[src/rtl/ip_amba_apb_master_arbiter_if.sv]
// APB bus bundle between the arbiter (master side) and the shared APB slave.
`timescale 1ns/1ps

interface ip_amba_apb_master_arbiter_if #(
  parameter int ADDR_W = 32,
  parameter int DATA_W = 32
);
  logic              psel;
  logic              penable;
  logic              pwrite;
  logic [ADDR_W-1:0] paddr;
  logic [DATA_W-1:0] pwdata;
  logic              pready;
  logic              pslverr;
  logic [DATA_W-1:0] prdata;

  modport master (
    output psel, penable, pwrite, paddr, pwdata,
    input  pready, pslverr, prdata
  );

  modport slave (
    input  psel, penable, pwrite, paddr, pwdata,
    output pready, pslverr, prdata
  );
endinterface

[src/rtl/ip_amba_apb_master_arbiter.sv]
// Round-robin arbiter plus APB master sequencer. One command is accepted at a
// time from N_REQ requesters, sequenced through APB SETUP/ACCESS, and the
// response (or a timeout abort) is returned to the requester that was granted.
`timescale 1ns/1ps

module ip_amba_apb_master_arbiter #(
  parameter int N_REQ   = 4,
  parameter int ADDR_W  = 32,
  parameter int DATA_W  = 32,
  parameter int TIMEOUT = 16
) (
  input  logic                      ip_amba_apb_master_arbiter_clock,
  input  logic                      ip_amba_apb_master_arbiter_reset,
  input  logic [N_REQ-1:0]          req_valid,
  input  logic [N_REQ-1:0]          req_write,
  input  logic [N_REQ*ADDR_W-1:0]   req_addr,
  input  logic [N_REQ*DATA_W-1:0]   req_wdata,
  output logic [N_REQ-1:0]          req_ready,
  output logic [N_REQ-1:0]          rsp_valid,
  output logic [DATA_W-1:0]         rsp_rdata,
  output logic                      rsp_slverr,
  output logic                      timeout_err,
  ip_amba_apb_master_arbiter_if.master apb
);

  localparam int PTR_W  = $clog2(N_REQ);
  localparam int CAND_W = PTR_W + 1;
  // A zero TIMEOUT still gets a 1-bit counter so the logic stays well formed.
  localparam int CNT_W  = (TIMEOUT == 0) ? 1 : $clog2(TIMEOUT + 1);
  localparam logic [CNT_W-1:0] CNT_LAST = CNT_W'((TIMEOUT == 0) ? 0 : TIMEOUT - 1);
  localparam logic [CNT_W-1:0] CNT_MAX  = {CNT_W{1'b1}};

  typedef enum logic [1:0] {
    IDLE   = 2'd0,
    SETUP  = 2'd1,
    ACCESS = 2'd2
  } state_t;

  state_t            state_q;
  logic [PTR_W-1:0]  rr_ptr;
  logic [CNT_W-1:0]  wait_cnt;
  logic              psel_q;
  logic              penable_q;
  logic              pwrite_q;
  logic [ADDR_W-1:0] paddr_q;
  logic [DATA_W-1:0] pwdata_q;

  logic              grant_found;
  logic [PTR_W-1:0]  grant_idx;
  logic [CAND_W-1:0] cand;

  assign apb.psel    = psel_q;
  assign apb.penable = penable_q;
  assign apb.pwrite  = pwrite_q;
  assign apb.paddr   = paddr_q;
  assign apb.pwdata  = pwdata_q;

  // Round-robin search: first valid requester above the last grant, wrapping.
  always_comb begin
    grant_found = 1'b0;
    grant_idx   = '0;
    cand        = '0;
    for (int k = 1; k <= N_REQ; k++) begin
      cand = {1'b0, rr_ptr} + CAND_W'(k);
      if (cand >= CAND_W'(N_REQ)) begin
        cand = cand - CAND_W'(N_REQ);
      end
      if (!grant_found && req_valid[cand[PTR_W-1:0]]) begin
        grant_found = 1'b1;
        grant_idx   = cand[PTR_W-1:0];
      end
    end
  end

  // Acceptance pulse goes only to the winner, and only while the bus is idle.
  always_comb begin
    req_ready = '0;
    if (state_q == IDLE && grant_found) begin
      req_ready[grant_idx] = 1'b1;
    end
  end

  // Transfer sequencer: grant/latch, SETUP, ACCESS with wait-state timeout.
  always_ff @(posedge ip_amba_apb_master_arbiter_clock) begin
    if (ip_amba_apb_master_arbiter_reset) begin
      state_q     <= IDLE;
      rr_ptr      <= PTR_W'(N_REQ - 1);
      wait_cnt    <= '0;
      psel_q      <= 1'b0;
      penable_q   <= 1'b0;
      pwrite_q    <= 1'b0;
      paddr_q     <= '0;
      pwdata_q    <= '0;
      rsp_valid   <= '0;
      rsp_rdata   <= '0;
      rsp_slverr  <= 1'b0;
      timeout_err <= 1'b0;
    end else begin
      rsp_valid   <= '0;
      timeout_err <= 1'b0;
      case (state_q)
        IDLE: begin
          if (grant_found) begin
            paddr_q  <= req_addr[grant_idx*ADDR_W +: ADDR_W];
            pwdata_q <= req_wdata[grant_idx*DATA_W +: DATA_W];
            pwrite_q <= req_write[grant_idx];
            psel_q   <= 1'b1;
            rr_ptr   <= grant_idx;
            state_q  <= SETUP;
          end
        end
        SETUP: begin
          penable_q <= 1'b1;
          wait_cnt  <= '0;
          state_q   <= ACCESS;
        end
        ACCESS: begin
          if (apb.pready) begin
            rsp_valid[rr_ptr] <= 1'b1;
            rsp_rdata         <= pwrite_q ? '0 : apb.prdata;
            rsp_slverr        <= apb.pslverr;
            psel_q            <= 1'b0;
            penable_q         <= 1'b0;
            state_q           <= IDLE;
          end else if (TIMEOUT != 0 && wait_cnt == CNT_LAST) begin
            rsp_valid[rr_ptr] <= 1'b1;
            rsp_rdata         <= '0;
            rsp_slverr        <= 1'b1;
            timeout_err       <= 1'b1;
            psel_q            <= 1'b0;
            penable_q         <= 1'b0;
            state_q           <= IDLE;
          end else if (wait_cnt != CNT_MAX) begin
            wait_cnt <= wait_cnt + 1'b1;
          end
        end
        default: begin
          psel_q    <= 1'b0;
          penable_q <= 1'b0;
          state_q   <= IDLE;
        end
      endcase
    end
  end

endmodule

[src/flat_wrapper.sv]
// flat-port wrapper written by rule: the top's interface ports become plain ports
module ip_amba_apb_master_arbiter_flat 
#(
  parameter int N_REQ   = 4,
  parameter int ADDR_W  = 32,
  parameter int DATA_W  = 32,
  parameter int TIMEOUT = 16
)
  (ip_amba_apb_master_arbiter_clock, ip_amba_apb_master_arbiter_reset, req_valid, req_write, req_addr, req_wdata, req_ready, rsp_valid, rsp_rdata, rsp_slverr, timeout_err, apb_psel, apb_penable, apb_pwrite, apb_paddr, apb_pwdata, apb_pready, apb_pslverr, apb_prdata);
  ip_amba_apb_master_arbiter_if #(.ADDR_W(ADDR_W), .DATA_W(DATA_W)) apb_i ();
  input  logic ip_amba_apb_master_arbiter_clock;
  input  logic ip_amba_apb_master_arbiter_reset;
  input  logic [N_REQ-1:0] req_valid;
  input  logic [N_REQ-1:0] req_write;
  input  logic [N_REQ*ADDR_W-1:0] req_addr;
  input  logic [N_REQ*DATA_W-1:0] req_wdata;
  output logic [N_REQ-1:0] req_ready;
  output logic [N_REQ-1:0] rsp_valid;
  output logic [DATA_W-1:0] rsp_rdata;
  output logic rsp_slverr;
  output logic timeout_err;
  output wire logic [$bits(apb_i.psel)-1:0] apb_psel;
  output wire logic [$bits(apb_i.penable)-1:0] apb_penable;
  output wire logic [$bits(apb_i.pwrite)-1:0] apb_pwrite;
  output wire logic [$bits(apb_i.paddr)-1:0] apb_paddr;
  output wire logic [$bits(apb_i.pwdata)-1:0] apb_pwdata;
  input wire logic [$bits(apb_i.pready)-1:0] apb_pready;
  input wire logic [$bits(apb_i.pslverr)-1:0] apb_pslverr;
  input wire logic [$bits(apb_i.prdata)-1:0] apb_prdata;
  assign apb_psel = apb_i.psel;
  assign apb_penable = apb_i.penable;
  assign apb_pwrite = apb_i.pwrite;
  assign apb_paddr = apb_i.paddr;
  assign apb_pwdata = apb_i.pwdata;
  assign apb_i.pready = apb_pready;
  assign apb_i.pslverr = apb_pslverr;
  assign apb_i.prdata = apb_prdata;
  ip_amba_apb_master_arbiter #(.N_REQ(N_REQ), .ADDR_W(ADDR_W), .DATA_W(DATA_W), .TIMEOUT(TIMEOUT)) u_core (.ip_amba_apb_master_arbiter_clock(ip_amba_apb_master_arbiter_clock), .ip_amba_apb_master_arbiter_reset(ip_amba_apb_master_arbiter_reset), .req_valid(req_valid), .req_write(req_write), .req_addr(req_addr), .req_wdata(req_wdata), .req_ready(req_ready), .rsp_valid(rsp_valid), .rsp_rdata(rsp_rdata), .rsp_slverr(rsp_slverr), .timeout_err(timeout_err), .apb(apb_i));
endmodule
[config.mk]
export PLATFORM = asap7
export DESIGN_NAME = ip_amba_apb_master_arbiter_flat
export DESIGN_NICKNAME = d
export VERILOG_FILES = /design/src/rtl/ip_amba_apb_master_arbiter_if.sv /design/src/rtl/ip_amba_apb_master_arbiter.sv /design/src/flat_wrapper.sv
export SDC_FILE = /design/constraint.sdc
export NUM_CORES = 1
export LEC_CHECK = 0
export ABC_AREA = 1
export ABC_CLOCK_PERIOD_IN_PS = 780
export BUFFER_PORTS_ARGS = -buffer_cell BUFx4_ASAP7_75t_R
export CAP_MARGIN = 0
export CORE_MARGIN = 1
export CORE_UTILIZATION = 44
export CORNER = BC
export DETAILED_ROUTE_END_ITERATION = 16
export MAX_ROUTING_LAYER = M5
export PLACE_DENSITY = 0.7
export SLEW_MARGIN = 15
export SYNTH_ARGS = -nofsm -noshare
export SYNTH_HDL_FRONTEND = slang
export SYNTH_SLANG_ARGS = --single-unit
[constraint.sdc]
# times in ps, capacitances in fF
create_clock -name ip_amba_apb_master_arbiter_clock -period 780 [get_ports ip_amba_apb_master_arbiter_clock]
set_input_delay 195 -clock ip_amba_apb_master_arbiter_clock [delete_from_list [all_inputs] [get_ports ip_amba_apb_master_arbiter_clock]]
set_output_delay 195 -clock ip_amba_apb_master_arbiter_clock [all_outputs]
set_load 1 [all_outputs]
==> results.cfg, run 1 <==
[outcome]
status = finished, final reports clean

[yosys]
yosys_warnings = 1
synth.avg_cell_area_um2 = 0.112
netlist_area_um2 = 122
synth_fp_nets = 1386
netlist_instances = 1086
synth.distinct_cells = 26
synth_seq_cells = 114
ys_seq_area_frac = 0.272

[power]
pwr-share-clk = 0.148
ir_worst_vdd_v = 0.00602
leakage_uw = 0.104
p_per_area_nw_per_um2 = 12600
swShare = 0.478
finalPower_uw = 2120
pwr-share-seq = 0.175
p_switching_uw = 1010
p_comb_frac = 0.677
p_int_uw = 1110

[global_route]
grt_pass1_vias = 10300
grt_max_degree = 83
grt.busiest_layer = M2
grt.total_usage = 0.157
grt_first_pass_wirelength_um = 5310
m4_usage = 0.0753
m2_usage = 0.242
m3_usage = 0.216
overflow = 0

[detailed_routing]
viasPerCell = 6.59
via_count = 10400
ant_nets = 0
drt_iter0_markers = 241
post_drt_wl_per_cell_um = 2.16
wirelength_um = 3400
first_pass_iters = 6
drc = 0

[floorplan]
dieWidth_um = 18.7
fp.coreArea_um2 = 273
fp.dieH_um = 18.7
io_pins = 409
rows = 61
start_util = 0.447
dieArea_um2 = 348

[placement]
place_inst = 1544
portBuffers = 408
finalWeightedCongestion = 0.623
dp_hpwl_um = 2620

[sta]
finalSetupViolCount = 0
finalHoldViolations = 0
rsz0062_at_grt = no
relSlewSlack = 0.289
fin_setup_tns_ps = 0
max_freq_ghz = 1.53
slew_viol_final = 0
fin_crit_sh = 0.839
worst_slew_pin_slew_ps = 227
final.min_clock_period_ps = 654
skew_ps = 3.79

[critical_path]
path_class = in2out
r2r_cells = 10
cp.arrival_ps = 459
r2r-end = u_core.apb.paddr[7]
worst_setup_path_start_kind = input pin
r2r-start = u_core.rr_ptr[0]
ff2ff_setup_slack_ps = 325
worst_setup_path_end_kind = output pin
startpoint = req_valid[3]
cp.required_ps = 585
cp_max_fo = 82

[worst_hold_path]
hold_end = u_core.timeout_err
hold_depth = 1
holdCritPathClass = reg2reg
hp-start = u_core.wait_cnt[4]

[clock_tree]
clock_sinks = 114
path_clk_slew_ps = 12
postCtsHoldBufs = 0
clockBufferDepth = 2
post_cts.repair.setup_buffers = 0
clock_latency_ps = 62
cts_made_buffers = 17
root_buffer = BUFx4
cts-resized-gates = 0
tritoncts = built
htree_levels = 4

[finish]
nets = 1741
syn2layout_area_growth_pct = 38.5
antenna_cells = 0
layout-drive-gt1-share = 0.369
stdcell_count = 1576

[job]
cap_violations = 0
## layout make-up
| type | count | area (µm²) |
|---|---|---|
| Fill cell | 1562 | 104 |
| Multi-Input combinational cell | 678 | 73.0 |
| Timing Repair Buffer | 419 | 42.7 |
| Sequential cell | 114 | 33.2 |
| Inverter | 211 | 9.35 |
| Clock buffer | 20 | 4.68 |
| Tap cell | 122 | 3.56 |
| Clock inverter | 12 | 2.49 |
## worst max-delay path, cell delays in order
cell and delay, ps:
BUFx4 18, INVx1 11, NOR2x1 13, OAI21x1 21
NAND2x1 16, INVx1 17, NOR2x1 13, NOR2x1 15
NOR2x2 12, BUFx6f 22, NOR2x1 20, BUFx4 24
## power by group through the flow
stage / logic [µW] / registers [µW] / clock network, µW
CTS: 1440 / 372 / 319
detailed placement: 1430 / 380 / 0
floorplan: 1210 / 369 / 0
global placement: 1430 / 379 / 0
finish: 1440 / 372 / 315
global route: 1500 / 375 / 327
## cells by family (layout without fill, tap and decap cells)
logic type | count (synthesis) | after routing | share of synthesized area
AOI/OAI and AO/OA | 431 | 431 | 0.375
buffers and inverters | 294 | 662 | 0.131
and+or+nand+nor | 246 | 246 | 0.220
DFF | 114 | 114 | 0.272
xor gates and xnor gates | 1 | 1 | 0.00131
## layer usage
| layer | up-vias | routed length [µm] |
|---|---|---|
| M4 | 265 | 473 |
| M7 | - | 0 |
| M6 | 0 | 0 |
| M2 | 5190 | 1160 |
| M3 | 691 | 1450 |
| M5 | 0 | 319 |
| M1 | 4235 | - |
## state kept, by name (all words and copies together) (netlist names)
signal	count
u_core.apb.psel	1
u_core.rr_ptr	2
u_core.apb.paddr	32
u_core.timeout_err	1
u_core.apb.pwrite	1
u_core.state_q	2
u_core.apb.penable	1
u_core.rsp_rdata	32
u_core.rsp_valid	4
u_core.rsp_slverr	1
u_core.wait_cnt	5
u_core.apb.pwdata	32
## layout by cell type (no fill, tap or decap), types with 4 or more instances in the layout
| cell | instances |
|---|---|
| NOR2x1 | 80 |
| BUFx3 | 10 |
| INVx6 | 5 |
| AND2x2 | 27 |
| OAI21x1 | 85 |
| NOR2x2 | 5 |
| BUFx10 | 16 |
| AND3x1 | 6 |
| AND5x1 | 5 |
| DFFHQNx1 | 114 |
| OA211x2 | 34 |
| AO21x1 | 152 |
| NAND3x1 | 61 |
| NAND2x1 | 55 |
| OA21x2 | 7 |
| INVx2 | 4 |
| BUFx4 | 409 |
| AOI21x1 | 153 |
| INVx1 | 205 |
## cells in the mapped netlist (all sizes together)
cell type | instances | area share
BUF | 83 | 0.055
DFFHQN | 114 | 0.27
OA21 | 7 | 0.0059
NOR3 | 2 | 0.0037
NAND3 | 62 | 0.082
AND2 | 27 | 0.019
NOR2 | 85 | 0.063
NAND2 | 58 | 0.043
AOI21 | 153 | 0.15
OR4 | 1 | 0.00084
AND5 | 5 | 0.0048
INV | 211 | 0.077
OA211 | 34 | 0.033
AND3 | 6 | 0.0043
AO21 | 152 | 0.11
XNOR2 | 1 | 0.0013
OAI21 | 85 | 0.081
## stage by stage
stage	setup slack [ps]	hold slack, ps	utilization	cell area [µm²]
CTS	137	43.1	0.619	169
floorplan	209	42.1	-	122
global route	126	43.6	0.619	169
detailed placement	137	43.9	0.593	162
finish	126	42.4	0.619	169
global placement	138	44.5	0.593	162
## worst max path at each step
stage                    to  slack, ps  cells past startpoint
4_1_cts        req_ready[0]        137                      9
3_5_place_dp   req_ready[0]        137                      9
5_1_grt        req_ready[0]        126                      9
6_report       req_ready[2]        126                     12
3_3_place_gp   req_ready[0]        138                      9
2_1_floorplan  req_ready[0]        209                     12
No activity file was read; power rests on OpenSTA's default activity.
==> inputs of run 2 (changes only) <==
--- a/config.mk
+++ b/config.mk
@@ -6,7 +6,7 @@
 export NUM_CORES = 1
 export LEC_CHECK = 0
 export ABC_AREA = 1
-export ABC_CLOCK_PERIOD_IN_PS = 780
+export ABC_CLOCK_PERIOD_IN_PS = 560
 export BUFFER_PORTS_ARGS = -buffer_cell BUFx4_ASAP7_75t_R
 export CAP_MARGIN = 0
 export CORE_MARGIN = 1
@@ -14,7 +14,7 @@
 export CORNER = BC
 export DETAILED_ROUTE_END_ITERATION = 16
 export MAX_ROUTING_LAYER = M5
-export PLACE_DENSITY = 0.7
+export PLACE_DENSITY = 0.73
 export SLEW_MARGIN = 15
 export SYNTH_ARGS = -nofsm -noshare
 export SYNTH_HDL_FRONTEND = slang
==> constraint.sdc (replaced) <==
# times in ps, capacitances in fF
create_clock -name ip_amba_apb_master_arbiter_clock -period 560 [get_ports ip_amba_apb_master_arbiter_clock]
set_input_delay 140 -clock ip_amba_apb_master_arbiter_clock [delete_from_list [all_inputs] [get_ports ip_amba_apb_master_arbiter_clock]]
set_output_delay 140 -clock ip_amba_apb_master_arbiter_clock [all_outputs]
set_load 1 [all_outputs]
==> run 2 against run 1 <==
Against the previous run: clock power is 32% higher; sequential power rose by 39%; power is 39% higher; die area unchanged; largest power group unchanged; global-route usage decreased by 0.37 points; sequential cell count unchanged; routed wire length decreased by 1.8%; largest cell class unchanged; non-clock buffer count rose by 4; combinational power is 41% higher.
==> results.cfg, run 2 (same netlist as run 1, synthesis figures left out) <==
[outcome]
status = finished, final reports clean

[clock_tree]
clock_sinks = 114
post_cts.repair.setup_buffers = 0
path_clk_slew_ps = 12
clockBufferDepth = 2
root_buffer = BUFx4
cts-resized-gates = 0
htree_levels = 4
clock_latency_ps = 62
postCtsHoldBufs = 0
cts_made_buffers = 17
tritoncts = built

[floorplan]
start_util = 0.447
dieWidth_um = 18.7
io_pins = 409
rows = 61
dieArea_um2 = 348
fp.coreArea_um2 = 273
fp.dieH_um = 18.7

[placement]
dp_hpwl_um = 2550
pre_cts_slack_ps = 82.8
portBuffers = 408
finalWeightedCongestion = 0.627

[critical_path]
cp.arrival_ps = 364
crit_top_cell = NAND2x1
cp_max_fo = 16
path_class = reg2out
ff2ff_setup_slack_ps = 147
critical-path-slowest-cell = DFFHQNx1
worst_setup_path_start_kind = register
worst_setup_path_end_kind = output pin
startpoint = u_core.rr_ptr[0]
crit_chain = INVx3, NAND2x1, NAND2x1, NOR2x1, NOR2x1, NAND2x1, NOR2x2, NOR2x2, AND3x1, BUFx4
cp.required_ps = 420
critical-path-max-stage-delay_ps = 93
r2r-start = u_core.rr_ptr[0]

[finish]
nets = 1745
layout-drive-gt1-share = 0.370
syn2layout_area_growth_pct = 38.6
layout.cells.most_common = BUFx4
regArea_um2 = 33.2
final_cell_mix = BUFx4 (409), INVx1 (205), AOI21x1 (153)
multi_input_area_um2 = 73.0
antenna_cells = 0
nFillCells = 1583

[sta]
hold-worst-slack_ps = 43.0
max_freq_ghz = 1.98
worst_slew_pin_slew_ps = 257
fin_setup_tns_ps = 0
finalHoldViolations = 0
layout_setup_ws_ps = 55.8
skew_ps = 3.57
relSlewSlack = 0.196
finalSetupViolCount = 0
fin_crit_sh = 0.900
rsz0062_at_grt = no
final.min_clock_period_ps = 504
slew_viol_final = 0

[worst_hold_path]
hp-start = u_core.wait_cnt[4]
holdCritPathClass = reg2reg

[detailed_routing]
dr_wl_m3_um = 1380
post_drt_wl_per_cell_um = 2.11
viasPerCell = 6.62
drt_iter0_markers = 214
via_count = 10500
wl_m4_um = 487
ant_nets = 0
drc = 0
m2_length_um = 1150
wirelength_um = 3340
first_pass_iters = 4

[power]
finalPower_uw = 2960
p_per_area_nw_per_um2 = 17500
leakage_uw = 0.104
ir_worst_vdd_v = 0.00854

[global_route]
grt_max_degree = 87
grt_pass1_vias = 10300
grt.total_usage = 0.153
overflow = 0
grt_first_pass_wirelength_um = 5210

[job]
cap_violations = 0
-- run 2: cell count changes in the layout (fill, tap and decap cells not counted) --
cell / delta
BUFx6f: +3
CKINVDCx5p33: +2
BUFx24: -1
BUFx3: +1
CKINVDCx6p67: -1
CKINVDCx8: -1
INVx5: +1
INVx6: -1
INVx8: +1
-- run 2: final cells by class --
cell class              count  area share
well taps                 122      0.0210
inverters                 211      0.0553
repair buffers            423       0.255
clock buffers              19      0.0251
multi-input cells         678       0.431
flip-flops and latches    114       0.197
clock inverters            13      0.0153
-- run 2: where the power goes --
| group | total (µW) | switching (µW) | internal (µW) |
|---|---|---|---|
| clock | 415 | 177 | 238 |
| combinational | 2030 | 1190 | 834 |
| sequential | 518 | 49.0 | 469 |
-- run 2: critical path, delay by kind of cell (launching register included) --
kind / cells / cell delay [ps]
flip-flops: 1 / 93
AND/OR/NAND/NOR: 8 / 154
buffers and inverters: 2 / 49
-- run 2: per-layer routing --
layer	global-route usage	vias up	part of all wire
M1	-	4243	-
M2	0.242	5277	0.34
M3	0.207	686	0.41
M4	0.0735	261	0.15
M5	0.0630	0	0.094
M6	-	0	0
M7	-	-	0
-- run 2: worst paths after layout --
check                              end  cells past startpoint
setup / recovery          req_ready[1]                     10
hold / removal      u_core.timeout_err                      1
setup reg to reg  u_core.apb.paddr[30]                     12
hold reg to reg     u_core.timeout_err                      1
-- run 2: stage by stage --
stage / instance area (µm²) / instances / util
6_report: 169 / 1580 / 0.619
5_1_grt: 169 / 1580 / 0.619
4_1_cts: 169 / 1580 / 0.619
3_5_place_dp: 162 / 1548 / 0.594
3_3_place_gp: 162 / 1548 / 0.594
2_1_floorplan: 122 / 1086 / -
==> inputs of run 3 (changes only) <==
--- a/config.mk
+++ b/config.mk
@@ -10,11 +10,11 @@
 export BUFFER_PORTS_ARGS = -buffer_cell BUFx4_ASAP7_75t_R
 export CAP_MARGIN = 0
 export CORE_MARGIN = 1
-export CORE_UTILIZATION = 44
+export CORE_UTILIZATION = 45
 export CORNER = BC
 export DETAILED_ROUTE_END_ITERATION = 16
 export MAX_ROUTING_LAYER = M5
-export PLACE_DENSITY = 0.73
+export PLACE_DENSITY = 0.75
 export SLEW_MARGIN = 15
 export SYNTH_ARGS = -nofsm -noshare
 export SYNTH_HDL_FRONTEND = slang
==> run 3 against run 2 <==
Against the previous run: setup slack improved by 0.46 ps; sequential power is essentially flat; clock skew about the same; count of clock-buffer cells in the layout rose by 1; via count down 0.67%; worst hold slack lost 2.3 ps; register-to-register slack got worse by 7 ps; clock power increased by 5.3%; maximum frequency about the same; non-clock buffer count shrank 1; routed wire length is 0.45% higher; critical endpoint unchanged; largest power group unchanged.
==> results.cfg, run 3 (same netlist as run 1, synthesis figures left out) <==
[outcome]
status = finished, final reports clean

[finish]
layout-drive-gt1-share = 0.370
antenna_cells = 0
nets = 1744
stdcell_count = 1577
post-route-cell-area_um2 = 169
final_cell_mix = BUFx4 (409), INVx1 (205), AOI21x1 (153)
layout.cells.most_common = BUFx4
nFillCells = 1499
syn2layout_area_growth_pct = 38.8

[critical_path]
path_class = reg2out
cp.arrival_ps = 364
r2r_cells = 13
worst_setup_path_start_kind = register
ff2ff_setup_slack_ps = 140
r2r-start = u_core.rr_ptr[0]
worst_setup_path_end_kind = output pin
r2r-end = u_core.apb.pwdata[1]
cp_max_fo = 16
cp.required_ps = 420

[sta]
fin_crit_sh = 0.900
slew_viol_final = 0
layout_setup_ws_ps = 56.2
skew_ps = 3.59
worst_slew_pin_slew_ps = 216
fin_setup_tns_ps = 0
finalSetupViolCount = 0
finalHoldViolations = 0
hold-worst-slack_ps = 40.7
rsz0062_at_grt = no
relSlewSlack = 0.324
max_freq_ghz = 1.99
final.min_clock_period_ps = 504

[floorplan]
io_pins = 409
dieArea_um2 = 341
dieWidth_um = 18.5
fp.dieH_um = 18.5
fp.coreArea_um2 = 266
start_util = 0.459
rows = 60

[placement]
dp_hpwl_um = 2580
place_area_um2 = 162
pre_cts_slack_ps = 73.3
place_inst = 1545
finalWeightedCongestion = 0.615
portBuffers = 408

[detailed_routing]
post_drt_wl_per_cell_um = 2.13
drc = 0
drt_iter0_markers = 242
wirelength_um = 3350
ant_nets = 0
viasPerCell = 6.59
via_count = 10400
first_pass_iters = 4

[clock_tree]
cts-resized-gates = 0
tritoncts = built
clock_latency_ps = 62
clockBufferDepth = 2
root_buffer = BUFx4
post_cts.repair.setup_buffers = 0
clock_sinks = 114
htree_levels = 4
postCtsHoldBufs = 0
path_clk_slew_ps = 13
cts_made_buffers = 17

[global_route]
grt_max_degree = 69
grt.total_usage = 0.155
grt_pass1_vias = 10300
overflow = 0
grt_first_pass_wirelength_um = 5250

[worst_hold_path]
hp-start = u_core.wait_cnt[4]
hold_end = u_core.timeout_err
hold_depth = 1
holdCritPathClass = reg2reg

[power]
ir_worst_vdd_v = 0.00768
p_per_area_nw_per_um2 = 17600
p_switching_uw = 1420
p_int_uw = 1560
leakage_uw = 0.104
p_comb_frac = 0.679
pwr-share-clk = 0.147
swShare = 0.476
pwr-share-seq = 0.174

[job]
cap_violations = 0
-- run 3: cell types whose count changed in the layout (fill, tap and decap cells not counted) --
cell	before	now
BUFx24	2	3
BUFx3	11	10
CKINVDCx5p33	3	2
CKINVDCx6p67	2	3
INVx5	1	0
-- run 3: layout make-up --
type	instances	area, µm²	share of cell area
timing repair buffer	422	43.1	0.254
clock buffer	20	4.68	0.0276
multi-input combinational	678	73.0	0.431
sequential	114	33.2	0.196
tap	120	3.50	0.0207
clock inverter	12	2.52	0.0149
inverter	211	9.35	0.0552
-- run 3: layer usage --
metal | vias up | wire length [µm] | track usage
M2 | 5217 | 1150 | 0.244
M6 | 0 | 0 | -
M7 | - | 0 | -
M1 | 4241 | - | -
M4 | 254 | 500 | 0.0773
M5 | 0 | 300 | 0.0646
M3 | 685 | 1400 | 0.208
-- run 3: power by group through the flow --
stage | logic [µW] | registers (µW) | clock network (µW)
floorplan | 1690 | 514 | 0
global placement | 1990 | 528 | 0
detailed placement | 2000 | 529 | 0
CTS | 2000 | 519 | 442
global route | 2110 | 522 | 452
finish | 2020 | 518 | 437
-- run 3: critical path, stage by stage, from the launching register on --
cell and delay, ps:
DFFHQNx1 94, INVx3 31, NAND2x1 20, NAND2x1 10
NOR2x1 13, NOR2x1 21, NAND2x1 18, NOR2x2 17
NOR2x2 33, AND3x1 23, BUFx4 18
-- run 3: how the worst max path moves through the flow --
| stage | from | to | slack (ps) | cells after the start |
|---|---|---|---|---|
| after floorplan | req_valid[3] | req_ready[0] | 99 | 12 |
| after global placement | req_valid[3] | req_ready[0] | 74 | 12 |
| after detailed placement | req_valid[3] | req_ready[0] | 73 | 12 |
| after CTS | u_core.rr_ptr[0] | req_ready[1] | 52 | 10 |
| after global routing | u_core.rr_ptr[0] | req_ready[1] | 41 | 10 |
| final | u_core.rr_ptr[0] | req_ready[1] | 56 | 10 |
-- run 3: through the flow --
step / total power (µW) / util
final: 2970 / 0.637
after global routing: 3090 / 0.637
after CTS: 2960 / 0.637
after detailed placement: 2530 / 0.610
after global placement: 2510 / 0.610
after floorplan: 2200 / -
